### config.mk
export PLATFORM = ihp-sg13g2
export DESIGN_NAME = fetch_unit_flat
export DESIGN_NICKNAME = d
export VERILOG_FILES = /design/src/rtl/mips_pkg.sv /design/src/rtl/fetch_unit_if.sv /design/src/rtl/fetch_unit_pc_counter.sv /design/src/rtl/fetch_unit.sv /design/src/flat_wrapper.sv
export SDC_FILE = /design/constraint.sdc
export NUM_CORES = 1
export LEC_CHECK = 0
export ABC_AREA = 1
export BUFFER_PORTS_ARGS = -buffer_cell sg13g2_buf_4
export CORE_MARGIN = 30
export CORE_UTILIZATION = 40
export DETAILED_ROUTE_END_ITERATION = 12
export PLACE_DENSITY = 0.66
export SLEW_MARGIN = 10
export SYNTH_ARGS = -nofsm -noshare
export SYNTH_HDL_FRONTEND = slang
export SYNTH_SLANG_ARGS = --single-unit
### constraint.sdc
create_clock -name clk -period 4.4 [get_ports clk]
set_input_delay 0.88 -clock clk [delete_from_list [all_inputs] [get_ports clk]]
set_output_delay 0.88 -clock clk [all_outputs]
set_load 0.05 [all_outputs]
### src/rtl/mips_pkg.sv
// Shared definitions for the 8-bit MIPS pipeline: instruction width, opcodes,
// the NOP encoding and the fetch FSM state type.
package mips_pkg;

    localparam int INS_W = 20;

    localparam logic [4:0] OP_HLT     = 5'b10001;
    localparam logic [4:0] OP_LD      = 5'b10100;
    localparam logic [2:0] OP_JMP_PFX = 3'b111;

    localparam logic [INS_W-1:0] NOP = 20'h00000;

    typedef enum logic {
        ST_RUN  = 1'b0,
        ST_HALT = 1'b1
    } fetch_state_e;

    function automatic logic is_hlt(input logic [INS_W-1:0] ins);
        return ins[INS_W-1:INS_W-5] == OP_HLT;
    endfunction

endpackage

### src/rtl/fetch_unit_if.sv
// Fetch-stage bus: stall-control and execute inputs, program-memory address
// and the fetch/decode register outputs.
interface fetch_unit_if #(
    parameter int ADDR_W = 8,
    parameter int CNT_W  = 16
);
    import mips_pkg::*;

    logic              stall;
    logic              stall_pm;
    logic [INS_W-1:0]  ins_pm;
    logic              jmp_en;
    logic [ADDR_W-1:0] jmp_addr;
    logic [ADDR_W-1:0] pm_addr;
    logic [INS_W-1:0]  ins_out;
    logic              ins_valid;
    logic              replay;
    logic              halted;
    logic [CNT_W-1:0]  stall_cnt;

    modport master (
        input  stall, stall_pm, ins_pm, jmp_en, jmp_addr,
        output pm_addr, ins_out, ins_valid, replay, halted, stall_cnt
    );

    modport slave (
        output stall, stall_pm, ins_pm, jmp_en, jmp_addr,
        input  pm_addr, ins_out, ins_valid, replay, halted, stall_cnt
    );

endinterface

### src/rtl/fetch_unit_pc_counter.sv
// Program counter: load has priority over increment; otherwise holds.
// Wraps modulo 2^ADDR_W.
module pc_counter #(
    parameter int ADDR_W = 8
) (
    input  logic              clk,
    input  logic              reset,
    input  logic              load,
    input  logic [ADDR_W-1:0] load_val,
    input  logic              inc,
    output logic [ADDR_W-1:0] pc
);

    logic [ADDR_W-1:0] pc_d;
    logic [ADDR_W-1:0] pc_q;

    always_comb begin
        pc_d = pc_q;
        if (load) begin
            pc_d = load_val;
        end else if (inc) begin
            pc_d = pc_q + ADDR_W'(1);
        end
    end

    always_ff @(posedge clk) begin
        if (!reset) begin
            pc_q <= '0;
        end else begin
            pc_q <= pc_d;
        end
    end

    assign pc = pc_q;

endmodule

### src/rtl/fetch_unit.sv
// Instruction fetch stage: owns the PC, registers the fetched instruction,
// inserts bubbles on stall, freezes on HLT and redirects on a taken jump.
module fetch_unit
    import mips_pkg::*;
#(
    parameter int ADDR_W = 8,
    parameter int CNT_W  = 16
) (
    input  logic        clk,
    input  logic        reset,
    fetch_unit_if.master bus
);

    fetch_state_e      state_d, state_q;
    logic [INS_W-1:0]  ins_out_d, ins_out_q;
    logic              ins_valid_d, ins_valid_q;
    logic              replay_d, replay_q;
    logic [CNT_W-1:0]  stall_cnt_d, stall_cnt_q;
    logic              pc_load;
    logic              pc_inc;
    logic [ADDR_W-1:0] pc;

    function automatic logic [CNT_W-1:0] sat_inc(input logic [CNT_W-1:0] v);
        return (&v) ? v : v + CNT_W'(1);
    endfunction

    pc_counter #(.ADDR_W(ADDR_W)) u_pc (
        .clk      (clk),
        .reset    (reset),
        .load     (pc_load),
        .load_val (bus.jmp_addr),
        .inc      (pc_inc),
        .pc       (pc)
    );

    // Every branch that does not fetch leaves a bubble, so the defaults are NOP.
    always_comb begin
        state_d     = state_q;
        ins_out_d   = NOP;
        ins_valid_d = 1'b0;
        replay_d    = 1'b0;
        stall_cnt_d = stall_cnt_q;
        pc_load     = 1'b0;
        pc_inc      = 1'b0;

        if (bus.jmp_en) begin
            pc_load = 1'b1;
            state_d = ST_RUN;
        end else if (state_q == ST_HALT) begin
            state_d = ST_HALT;
        end else if (is_hlt(bus.ins_pm)) begin
            state_d     = ST_HALT;
            ins_out_d   = bus.ins_pm;
            ins_valid_d = 1'b1;
        end else if (bus.stall) begin
            stall_cnt_d = sat_inc(stall_cnt_q);
        end else begin
            pc_inc      = 1'b1;
            ins_out_d   = bus.ins_pm;
            ins_valid_d = 1'b1;
            replay_d    = bus.stall_pm;
        end
    end

    always_ff @(posedge clk) begin
        if (!reset) begin
            state_q     <= ST_RUN;
            ins_out_q   <= NOP;
            ins_valid_q <= 1'b0;
            replay_q    <= 1'b0;
            stall_cnt_q <= '0;
        end else begin
            state_q     <= state_d;
            ins_out_q   <= ins_out_d;
            ins_valid_q <= ins_valid_d;
            replay_q    <= replay_d;
            stall_cnt_q <= stall_cnt_d;
        end
    end

    assign bus.pm_addr   = pc;
    assign bus.ins_out   = ins_out_q;
    assign bus.ins_valid = ins_valid_q;
    assign bus.replay    = replay_q;
    assign bus.halted    = (state_q == ST_HALT);
    assign bus.stall_cnt = stall_cnt_q;

endmodule
### src/flat_wrapper.sv
// flat-port wrapper written by rule: the top's interface ports become plain ports
module fetch_unit_flat import mips_pkg::*;
#(
    parameter int ADDR_W = 8,
    parameter int CNT_W  = 16
)
  (clk, reset, bus_stall, bus_stall_pm, bus_ins_pm, bus_jmp_en, bus_jmp_addr, bus_pm_addr, bus_ins_out, bus_ins_valid, bus_replay, bus_halted, bus_stall_cnt);
  fetch_unit_if #(.ADDR_W(ADDR_W), .CNT_W(CNT_W)) bus_i ();
  input  logic clk;
  input  logic reset;
  input wire logic [$bits(bus_i.stall)-1:0] bus_stall;
  input wire logic [$bits(bus_i.stall_pm)-1:0] bus_stall_pm;
  input wire logic [$bits(bus_i.ins_pm)-1:0] bus_ins_pm;
  input wire logic [$bits(bus_i.jmp_en)-1:0] bus_jmp_en;
  input wire logic [$bits(bus_i.jmp_addr)-1:0] bus_jmp_addr;
  output wire logic [$bits(bus_i.pm_addr)-1:0] bus_pm_addr;
  output wire logic [$bits(bus_i.ins_out)-1:0] bus_ins_out;
  output wire logic [$bits(bus_i.ins_valid)-1:0] bus_ins_valid;
  output wire logic [$bits(bus_i.replay)-1:0] bus_replay;
  output wire logic [$bits(bus_i.halted)-1:0] bus_halted;
  output wire logic [$bits(bus_i.stall_cnt)-1:0] bus_stall_cnt;
  assign bus_i.stall = bus_stall;
  assign bus_i.stall_pm = bus_stall_pm;
  assign bus_i.ins_pm = bus_ins_pm;
  assign bus_i.jmp_en = bus_jmp_en;
  assign bus_i.jmp_addr = bus_jmp_addr;
  assign bus_pm_addr = bus_i.pm_addr;
  assign bus_ins_out = bus_i.ins_out;
  assign bus_ins_valid = bus_i.ins_valid;
  assign bus_replay = bus_i.replay;
  assign bus_halted = bus_i.halted;
  assign bus_stall_cnt = bus_i.stall_cnt;
  fetch_unit #(.ADDR_W(ADDR_W), .CNT_W(CNT_W)) u_core (.clk(clk), .reset(reset), .bus(bus_i));
endmodule
Word-level counts from Yosys, hierarchy flattened
Cells that the tools add are included.
Widths: inputs -> output; s select.
{"block": "totals", "reg_bits": 47, "inputBits": 33, "out_inout_bits": 47, "wordCells": 32}
{"block": "op_classes", "addsub": 2, "eq_ne": 1, "n_mux": 12, "bitwise": 5, "n_reduce_logical": 6}
{"cell": "$mux 20", "count": 2}
{"cell": "$add 16x1->16 const B", "count": 1}
{"cell": "$mux 8", "count": 2}
{"cell": "$reduce_and 16->1", "count": 1}
{"cell": "$add 8x1->8 const B", "count": 1}
{"cell": "$mux 1", "count": 8}
{"cell": "$eq 5x5->1 const B", "count": 1}
{"cell": "$not 1->1", "count": 5}
{"cell": "$reduce_and 5->1", "count": 1}
{"cell": "$reduce_or 5->1", "count": 1}
{"cell": "$reduce_or 3->1", "count": 1}
{"cell": "$reduce_bool 2->1", "count": 1}
{"cell": "$reduce_or 2->1", "count": 1}

Depth between registers and ports, before layout
Gate-level depths: netlist of the first run.
{"block": "depth", "word_depth": 6, "ltp_mapped": 12, "mapped_depth_nobuf": 12}

Cells and area by module
From an unflattened synthesis of the first run, not the netlist that was laid out.
{"block": "hier_totals", "cells_unflattened": 234, "hier_area_um2": 4009.6}
{"module": "fetch_unit", "n_inst": 1, "cells_each": 174, "area_per_inst_um2": 3157.1, "seq_area_each_um2": 1910.6}
{"module": "pc_counter", "n_inst": 1, "cells_each": 60, "area_per_inst_um2": 852.5, "seq_area_each_um2": 391.9}

Worst setup path before layout of the first run
Ideal clock, no wire load.
{"block": "synth_path", "kind": "input -> register", "start": "input bus_ins_pm[17]", "end": "register u_core.stall_cnt_q[7], in the netlist u_core.bus.stall_cnt[7]", "setup_time_ps": 122, "arrival_time_ps": 1661, "required_ps": 4278, "setup_slack_ps": 2617, "stages": 12, "path_buffers": 0, "path_cell_list": "nor3_1 nand3_1 inv_1 nor2_1 inv_1 nor3_1 inv_1 nor2_1 nand2_1 nand2_1 nand2_1 nor2_1"}
{"block": "synth_via", "elab_chain_len": 3}
{"item": "from (decl)", "line_no": "flat_wrapper.sv:13", "rtl": "input wire logic [$bits(bus_i.ins_pm)-1:0] bus_ins_pm;"}
{"item": "$eq 5x5->1", "line_no": "mips_pkg.sv:19", "rtl": "return ins[INS_W-1:INS_W-5] == OP_HLT;"}
{"item": "$not 1->1 (no line)"}
{"item": "$reduce_and 5->1 (no line)"}
{"item": "to (signal assigned)", "line_no": "fetch_unit.sv:77", "rtl": "stall_cnt_q <= stall_cnt_d;"}
{"item": "to (decl)", "line_no": "fetch_unit.sv:18", "rtl": "logic [CNT_W-1:0] stall_cnt_d, stall_cnt_q;"}
No other way between the ends.
A chain may end at the register's enable or synchronous reset.

Worst setup path after layout of the first run
{"block": "layout_path", "start": "register u_core.stall_cnt_q[0], in the netlist u_core.bus.stall_cnt[0]", "end": "register u_core.stall_cnt_q[7], in the netlist u_core.bus.stall_cnt[7]"}
{"block": "layout_via", "elab_chain_len": 3, "elab_cells_between_ends": 4, "classes_between": "add/sub (1); bitwise (1); reduce/logical (2)"}
{"item": "branches (longest 3 deep; another with $add 16x1->16)"}
Several ways; the timed one is not identified.

==> results.cfg, run 1 <==
[worst_setup_path]
r2r_start = u_core.bus.stall_cnt[0]$_SDFFE_PN0P_
crit_arrival_ps = 2130
cp_max_fo = 8
crit_required_ps = 4510
critPathMaxStageDelay_ps = 240
cp-start-kind = flip-flop
crit_type = reg -> reg
path_buf_inv = 2
critical_path.cell_chain = nand2_2, nor3_2, nand4_1, nor3_2, nand4_1, nor3_2, nand3_1, buf_1, buf_1, nand2_1, nand2_1, nand2_1, nor2_1
crit_path_end_kind = flip-flop
critPathSlowestCell = dfrbpq_1
crit_family = simple AND/OR/NAND/NOR gates
startpoint = u_core.bus.stall_cnt[0]$_SDFFE_PN0P_

[synth]
syn-cell-area_um2 = 3940
ys_warn_count = 1
synth_cell_types = 25
seq_area_frac_synth_pct = 58.4
synth_top_cell_area_share_pct = 58.4
synth_top_area_cell = dfrbpq_1
syn_avg_cell_area_um2 = 17.2
synth_area_leaders = dfrbpq_1 58%, nand2_1 5.9%, a21oi_1 4.6%
synth_seq_cells = 47
synthCells = 230

[sta]
worstMarginPinSlew_ps = 284
slew_headroom_pct = 88.7
min_period_ps = 2020
slew_violations = 0
clock.fmax_mhz = 495
finalSetupTns_ps = 0
rsz0062_at_grt = false
finalSetupViolations = 0
drv_fanout = 0
finalHoldViolations = 0
clock_skew_ps = 3.71
period_share_pct = 45.9

[floorplan]
tap_cells = 0
num_io_pins = 80
die_x_um = 159
initial_utilization_pct = 40.6
rows = 26
core_area_um2 = 9720
die_h_um = 159
die_area_um2 = 25400

[final_layout]
final_cell_mix = 88 x buf_4, 47 x dfrbpq_1, 47 x tiehi
seq_area_um2 = 2300
drive_gt1_share_pct = 26.4
area_delta_synth_final_pct = 39.4
multiInputGateArea_um2 = 1350
layout_commonest_cell = buf_4
nNetsFinal = 401
fillers = 554
antenna_cells = 0

[global_route]
grt_overflow = 0
grt_pass1_vias = 1797
track_usage_pct = 4.72
grt_max_degree = 9
grt_pass1_wl_um = 13000
antenna_found_initial = 0

[clock_tree]
clockBufferDepth = 2
h-tree-depth = 3
post-cts-setup-buffer-count = 0
clk_pin_slew_ps = 50
cts_inserted_buffers = 9
clock_sinks = 47
cts_resized = 0
clk_latency_ps = 230
holdBufCountCts = 0
cts_tree = done
clockRootBuffer = buf_4

[power_and_ir_drop]
peakVddDrop_mv = 3.55
pwr_density_cell_nw_per_um2 = 153
totalPowerFinal_mw = 0.839
p_leak_nw = 293

[placement]
io_buffers = 79
dp_hpwl_um = 7310
gp_congestion = 0.513

[drt]
drc_errors = 0
first_iter_violations = 66
metal2Wirelength_um = 5340
drt.antenna.violating_nets = 0
wl_metal3_um = 3280
dr_wl_metal4_um = 42
routed_via_density = 4.65
post_drt_wl_per_cell_um = 23.6
via_count = 1708
drt_pass1_iterations = 3
routed_wl_um = 8670

[hold_path]
hold_class = reg -> reg
min_from = u_core.bus.stall_cnt[15]$_SDFFE_PN0P_

[status]
outcome = complete, no violations

[run]
cap_violations = 0
-- where the power goes --
part | total (mW) | switching, mW | internal, mW
Clock | 0.167 | 0.0908 | 0.0759
Sequential | 0.594 | 0.00462 | 0.589
Combinational | 0.0783 | 0.0438 | 0.0345
Total | 0.839 | 0.139 | 0.700
-- worst reg2reg max path: cells and delay by family (launching register included) --
family,cells,stage delay [ps]
and+or+nand+nor,11,1330
buffers and inverters,2,330
DFF,1,240
-- area by class of cell --
| type | count | area share, % |
|---|---|---|
| Tie cell | 47 | 6.20 |
| Multi-Input combinational cell | 147 | 24.6 |
| Timing Repair Buffer | 88 | 22.0 |
| Clock buffer | 9 | 2.38 |
| Clock inverter | 1 | 0.0990 |
| Inverter | 28 | 2.77 |
| Sequential cell | 47 | 41.9 |
-- per-stage QoR --
step / hold WS [ps] / instances / instance area, um^2 / worst slack [ps] / utilization [%]
2_1_floorplan: 415 / 276 / 4280 / 2620 / -
3_3_place_gp: 302 / 357 / 5360 / 2320 / 55.2
3_5_place_dp: 302 / 357 / 5360 / 2250 / 55.2
4_1_cts: 316 / 367 / 5500 / 2360 / 56.6
5_1_grt: 332 / 367 / 5500 / 2180 / 56.6
6_report: 310 / 367 / 5500 / 2380 / 56.6
-- metal layers --
metal | part of all wire [%] | vias to the layer above | GRT usage, %
Metal1 | - | 997 | -
Metal3 | 38 | 10 | 6.48
Metal2 | 62 | 701 | 13.2
Metal4 | 0.48 | 0 | 0
Metal5 | 0 | - | 0
-- synth_stat cells --
master     n
nor2_1    24
nand2b_1   1
and3_1     4
xnor2_1    6
a221oi_1   1
nor3_1     7
a21oi_1   20
buf_16     1
nand3b_1   1
buf_4      1
a22oi_1    5
a21oi_2    1
nor2b_1   20
o21ai_1    2
inv_1     28
tiehi      1
buf_8      2
buf_1      3
xor2_1     3
nand3_1   10
dfrbpq_1  47
nand2_2    5
nand4_1    2
nor3_2     3
nand2_1   32
-- sequential cells by signal, summed over array words and instances (netlist names) --
name,count
u_core.bus.halted,1
u_core.bus.ins_out,20
u_core.bus.ins_valid,1
u_core.bus.replay,1
u_core.bus.stall_cnt,16
u_core.u_pc.pc,8
-- kinds of logic (layout without fill, tap and decap cells) --
group,count (synthesis),in the layout,synth area share (%)
XOR/XNOR,9,9,3.31
flip-flops,47,47,58.4
buffers and inverters,35,126,7.13
AO/OA/AOI/OAI,29,29,7.17
AND/OR/NAND/NOR,109,109,23.8
other,1,47,0.184
-- final timing paths --
check	end	slack, ps	depth (start not counted)
hold / removal	u_core.bus.stall_cnt[15]$_SDFFE_PN0P_	310	2
setup / recovery	u_core.bus.stall_cnt[7]$_SDFFE_PN0P_	2380	13
hold reg to reg	u_core.bus.stall_cnt[15]$_SDFFE_PN0P_	310	2
setup reg to reg	u_core.bus.stall_cnt[7]$_SDFFE_PN0P_	2380	13
No activity file was read; power rests on OpenSTA's default activity.
==> run 2, diff against run 1 <==
==> constraint.sdc (replaced) <==
create_clock -name clk -period 2 [get_ports clk]
set_input_delay 0.4 -clock clk [delete_from_list [all_inputs] [get_ports clk]]
set_output_delay 0.4 -clock clk [all_outputs]
set_load 0.05 [all_outputs]
==> run 2 against run 1 <==
Die area stayed put. Final cell count is 0.82% higher. Critical path depth is 2 lower. Critical path type unchanged. Critical endpoint is now u_core.bus.stall_cnt[8]$_SDFFE_PN0P_. Sequential power is 120% higher.
==> results.cfg, run 2 (synthesized netlist as in run 1, its figures left out) <==
[status]
outcome = complete, no violations

[sta]
slew_headroom_pct = 90.0
period_share_pct = 86.4
finalHoldViolations = 0
whs_ps = 307
rsz0062_at_grt = false
worstMarginPinSlew_ps = 251
clock_skew_ps = 6.39
clock.fmax_mhz = 579
drv_fanout = 0
min_period_ps = 1730
slew_violations = 0
finalSetupViolations = 0
finalSetupTns_ps = 0

[drt]
routed_wl_um = 8660
drt.antenna.violating_nets = 0
first_iter_violations = 73
wl_metal3_um = 3360
via_count = 1764
drc_errors = 0
metal2Wirelength_um = 5270
routed_via_density = 4.77
dr_wl_metal4_um = 34
post_drt_wl_per_cell_um = 23.4
drt_pass1_iterations = 4
maxUsedRoutingLayer = Metal4

[final_layout]
final_util_pct = 56.8
largest_reg_flops = 20
final_cell_mix = 88 x buf_4, 47 x dfrbpq_1, 47 x tiehi
fillers = 537
drive_gt1_share_pct = 26.2
final_cells = 370
layout_commonest_cell = buf_4
nNetsFinal = 404
area_delta_synth_final_pct = 39.9
antenna_cells = 0

[hold_path]
min_to = u_core.bus.stall_cnt[15]$_SDFFE_PN0P_
hold_class = reg -> reg
min_from = u_core.bus.stall_cnt[15]$_SDFFE_PN0P_
whs_path_depth = 2

[worst_setup_path]
r2r_start = u_core.bus.stall_cnt[0]$_SDFFE_PN0P_
crit_path_end_kind = flip-flop
cp_max_fo = 8
crit_arrival_ps = 1840
cp-start-kind = flip-flop
rrSetupSlack_ps = 270
r2r-end = u_core.bus.stall_cnt[8]$_SDFFE_PN0P_
reg2regPathDepth = 11
crit_type = reg -> reg
crit_required_ps = 2110

[floorplan]
rows = 26
die_x_um = 159
tap_cells = 0
die_h_um = 159
core_area_um2 = 9720
die_area_um2 = 25400
num_io_pins = 80
initial_utilization_pct = 40.6

[power_and_ir_drop]
pwr_density_cell_nw_per_um2 = 334
peakVddDrop_mv = 4.58
p_leak_nw = 296

[placement]
io_buffers = 79
gp_congestion = 0.514
dp_hpwl_um = 7330
placed_cells = 357

[run]
cap_violations = 0

[clock_tree]
h-tree-depth = 3
clockBufferDepth = 2
cts_inserted_buffers = 9
holdBufCountCts = 0
clockRootBuffer = buf_4
cts_resized = 0
clk_pin_slew_ps = 50
clk_latency_ps = 230
clock_sinks = 47
cts_tree = done
post-cts-setup-buffer-count = 0

[global_route]
antenna_found_initial = 0
grt_pass1_vias = 1879
track_usage_pct = 4.75
grt_pass1_wl_um = 13100
grt_max_degree = 9
grt_overflow = 0
run 2: power breakdown:
part / switching (mW) / internal, mW
Combinational: 0.0964 / 0.0759
Clock: 0.199 / 0.167
Sequential: 0.0102 / 1.30
run 2: through the flow:
step | cell area, um^2 | power (mW) | worst slack [ps]
4_1_cts | 5500 | 1.87 | 199
3_5_place_dp | 5360 | 1.50 | 228
5_1_grt | 5520 | 1.91 | 80.4
3_3_place_gp | 5360 | 1.50 | 295
2_1_floorplan | 4280 | 1.42 | 364
6_report | 5520 | 1.85 | 272
run 2: how the worst max path moves through the flow:
stage / start / end / slack (ps) / cells past startpoint
floorplan: u_core.bus.stall_cnt[0]$_SDFFE_PN0P_ / u_core.bus.stall_cnt[4]$_SDFFE_PN0P_ / 360 / 12
global placement: u_core.bus.stall_cnt[0]$_SDFFE_PN0P_ / u_core.bus.stall_cnt[3]$_SDFFE_PN0P_ / 300 / 11
detailed placement: u_core.bus.stall_cnt[0]$_SDFFE_PN0P_ / u_core.bus.stall_cnt[3]$_SDFFE_PN0P_ / 230 / 11
CTS: u_core.bus.stall_cnt[0]$_SDFFE_PN0P_ / u_core.bus.stall_cnt[3]$_SDFFE_PN0P_ / 200 / 11
global route: u_core.bus.stall_cnt[0]$_SDFFE_PN0P_ / u_core.bus.stall_cnt[7]$_SDFFE_PN0P_ / 80 / 11
finish: u_core.bus.stall_cnt[0]$_SDFFE_PN0P_ / u_core.bus.stall_cnt[8]$_SDFFE_PN0P_ / 270 / 11
run 2: layout make-up:
class	count	area [um^2]	area share [%]
Clock inverter	1	5.44	0.0986
Inverter	28	152	2.76
Timing Repair Buffer	91	1230	22.4
Sequential cell	47	2300	41.7
Clock buffer	9	131	2.37
Multi-Input combinational cell	147	1350	24.5
Tie cell	47	341	6.18
run 2: critical path, stage by stage (launching register included):
cell and delay [ps]:
dfrbpq_1 240, nand2_2 90, nor3_2 110, nand4_1 160, nor3_2 110, nand4_1 210, nor3_2 150, nand3_1 170
buf_1 180, nand2_1 80, nand2_1 60, a21oi_1 60
run 2: per-layer routing:
metal	global-route usage [%]	vias up
Metal5	0	-
Metal4	0	0
Metal3	6.63	7
Metal2	13.1	749
Metal1	-	1008
==> run 3, diff against run 2 <==
--- a/config.mk
+++ b/config.mk
@@ -10,7 +10,8 @@
 export CORE_MARGIN = 30
 export CORE_UTILIZATION = 40
 export DETAILED_ROUTE_END_ITERATION = 12
-export PLACE_DENSITY = 0.66
+export PLACE_DENSITY = 0.69
+export SKIP_CTS_REPAIR_TIMING = 1
 export SLEW_MARGIN = 10
 export SYNTH_ARGS = -nofsm -noshare
 export SYNTH_HDL_FRONTEND = slang
==> constraint.sdc (replaced) <==
create_clock -name clk -period 1.4 [get_ports clk]
set_input_delay 0.28 -clock clk [delete_from_list [all_inputs] [get_ports clk]]
set_output_delay 0.28 -clock clk [all_outputs]
set_load 0.05 [all_outputs]
==> run 3 against run 2 <==
The run now ends with setup timing unresolved. Sequential power is 43% higher. Sequential cell count did not move. Setup slack worse by 350 ps. Sequential share of layout area decreased by 2.1 points. Count of clock-buffer cells in the layout up 5. Combinational power up 49%. Critical path type unchanged.
==> results.cfg, run 3 (synthesized netlist as in run 1, its figures left out) <==
[status]
outcome = complete, but fails checks
violations = setup timing

[drt]
routed_via_density = 4.57
drt.antenna.violating_nets = 0
via_count = 1809
routed_wl_um = 8960
drt_pass1_iterations = 4
first_iter_violations = 82
post_drt_wl_per_cell_um = 22.6
wl_metal3_um = 3280
drc_errors = 0
metal2Wirelength_um = 5600
dr_wl_metal4_um = 77
maxUsedRoutingLayer = Metal4

[clock_tree]
clk_latency_ps = 230
cts_inserted_buffers = 9
clk_pin_slew_ps = 50
clockBufferDepth = 2
cts_tree = done
h-tree-depth = 3
clockRootBuffer = buf_4
clock_sinks = 47

[hold_path]
whs_path_depth = 2
hold_class = in -> reg
min_to = u_core.bus.ins_out[11]$_SDFF_PP0_
min_from = bus_ins_pm[11]

[floorplan]
die_area_um2 = 25400
num_io_pins = 80
tap_cells = 0
die_h_um = 159
rows = 26
initial_utilization_pct = 40.6
die_x_um = 159
core_area_um2 = 9720

[final_layout]
fin_area_um2 = 5840
final_cell_mix = 90 x buf_4, 47 x tiehi, 43 x dfrbpq_1
drive_gt1_share_pct = 31.1
area_delta_synth_final_pct = 47.9
nNetsFinal = 425
final_util_pct = 60.0
fillers = 560
layout_commonest_cell = buf_4
largest_reg_flops = 20
antenna_cells = 0

[worst_setup_path]
r2r-end = u_core.bus.stall_cnt[13]$_SDFFE_PN0P_
crit_arrival_ps = 1580
r2r_start = u_core.bus.stall_cnt[1]$_SDFFE_PN0P_
rrSetupSlack_ps = -80
cp-start-kind = flip-flop
crit_type = reg -> reg
crit_required_ps = 1500
cp_max_fo = 7
crit_path_end_kind = flip-flop
reg2regPathDepth = 12

[global_route]
grt_pass1_wl_um = 13300
grt_max_degree = 9
grt_overflow = 0
track_usage_pct = 4.81
antenna_found_initial = 0
grt_pass1_vias = 1874

[sta]
whs_ps = 200
period_share_pct = 106
slew_headroom_pct = 92.4
setup_slack_ps = -78.8
min_period_ps = 1480
finalSetupTns_ps = -597
finalSetupViolations = 15
slew_violations = 0
worstMarginPinSlew_ps = 190
rsz0062_at_grt = true
clock.fmax_mhz = 676
drv_fanout = 0
clock_skew_ps = 9.67
finalHoldViolations = 0

[run]
cap_violations = 0

[power_and_ir_drop]
pwr_density_cell_nw_per_um2 = 463
p_leak_nw = 272
peakVddDrop_mv = 4.33

[placement]
dp_hpwl_um = 7520
io_buffers = 79
post-place-ws_ps = -92.3
dpl-instance-area_um2 = 5530
gp_congestion = 0.509
run 3: worst max-delay path by stage:
stage                                                    start                                    end  slack [ps]
after floorplan           u_core.bus.stall_cnt[0]$_SDFFE_PN0P_   u_core.bus.stall_cnt[4]$_SDFFE_PN0P_        -140
after global placement    u_core.bus.stall_cnt[1]$_SDFFE_PN0P_   u_core.bus.stall_cnt[3]$_SDFFE_PN0P_          -4
after detailed placement  u_core.bus.stall_cnt[1]$_SDFFE_PN0P_   u_core.bus.stall_cnt[7]$_SDFFE_PN0P_         -90
after CTS                 u_core.bus.stall_cnt[1]$_SDFFE_PN0P_   u_core.bus.stall_cnt[7]$_SDFFE_PN0P_        -110
after global routing      u_core.bus.stall_cnt[1]$_SDFFE_PN0P_   u_core.bus.stall_cnt[1]$_SDFFE_PN0P_        -230
final                     u_core.bus.stall_cnt[1]$_SDFFE_PN0P_  u_core.bus.stall_cnt[13]$_SDFFE_PN0P_         -80
run 3: area by class of cell:
class	instances	area [um^2]	share of cell area (%)
Sequential cell	47	2310	39.6
Timing Repair Buffer	112	1440	24.6
Multi-Input combinational cell	147	1420	24.3
Tie cell	47	341	5.85
Clock buffer	14	167	2.86
Inverter	28	154	2.64
Clock inverter	1	5.44	0.0933
run 3: critical path, stage by stage (launching register included):
cell	delay, ps
dfrbpq_2	190
nand2_2	60
nor3_2	90
nand4_1	160
nor3_2	110
nand4_1	150
nor3_2	110
nand3_1	90
buf_4	100
buf_8	80
nand2_2	80
nand2_1	60
a21oi_1	70
run 3: metrics by stage:
| stage | total power [mW] | instances |
|---|---|---|
| after detailed placement | 2.15 | 376 |
| after global routing | 2.79 | 396 |
| final | 2.70 | 396 |
| after CTS | 2.72 | 391 |
| after global placement | 2.14 | 376 |
| after floorplan | 2.03 | 276 |
run 3: per-layer routing:
| metal | track usage [%] | vias up |
|---|---|---|
| Metal5 | 0 | - |
| Metal4 | 0 | 0 |
| Metal3 | 6.39 | 10 |
| Metal2 | 13.7 | 746 |
| Metal1 | - | 1053 |
run 3: where the power goes:
part,switching (mW),internal (mW),total [mW]
sequential,0.0130,1.85,1.87
combinational,0.143,0.114,0.257
clock,0.297,0.279,0.576
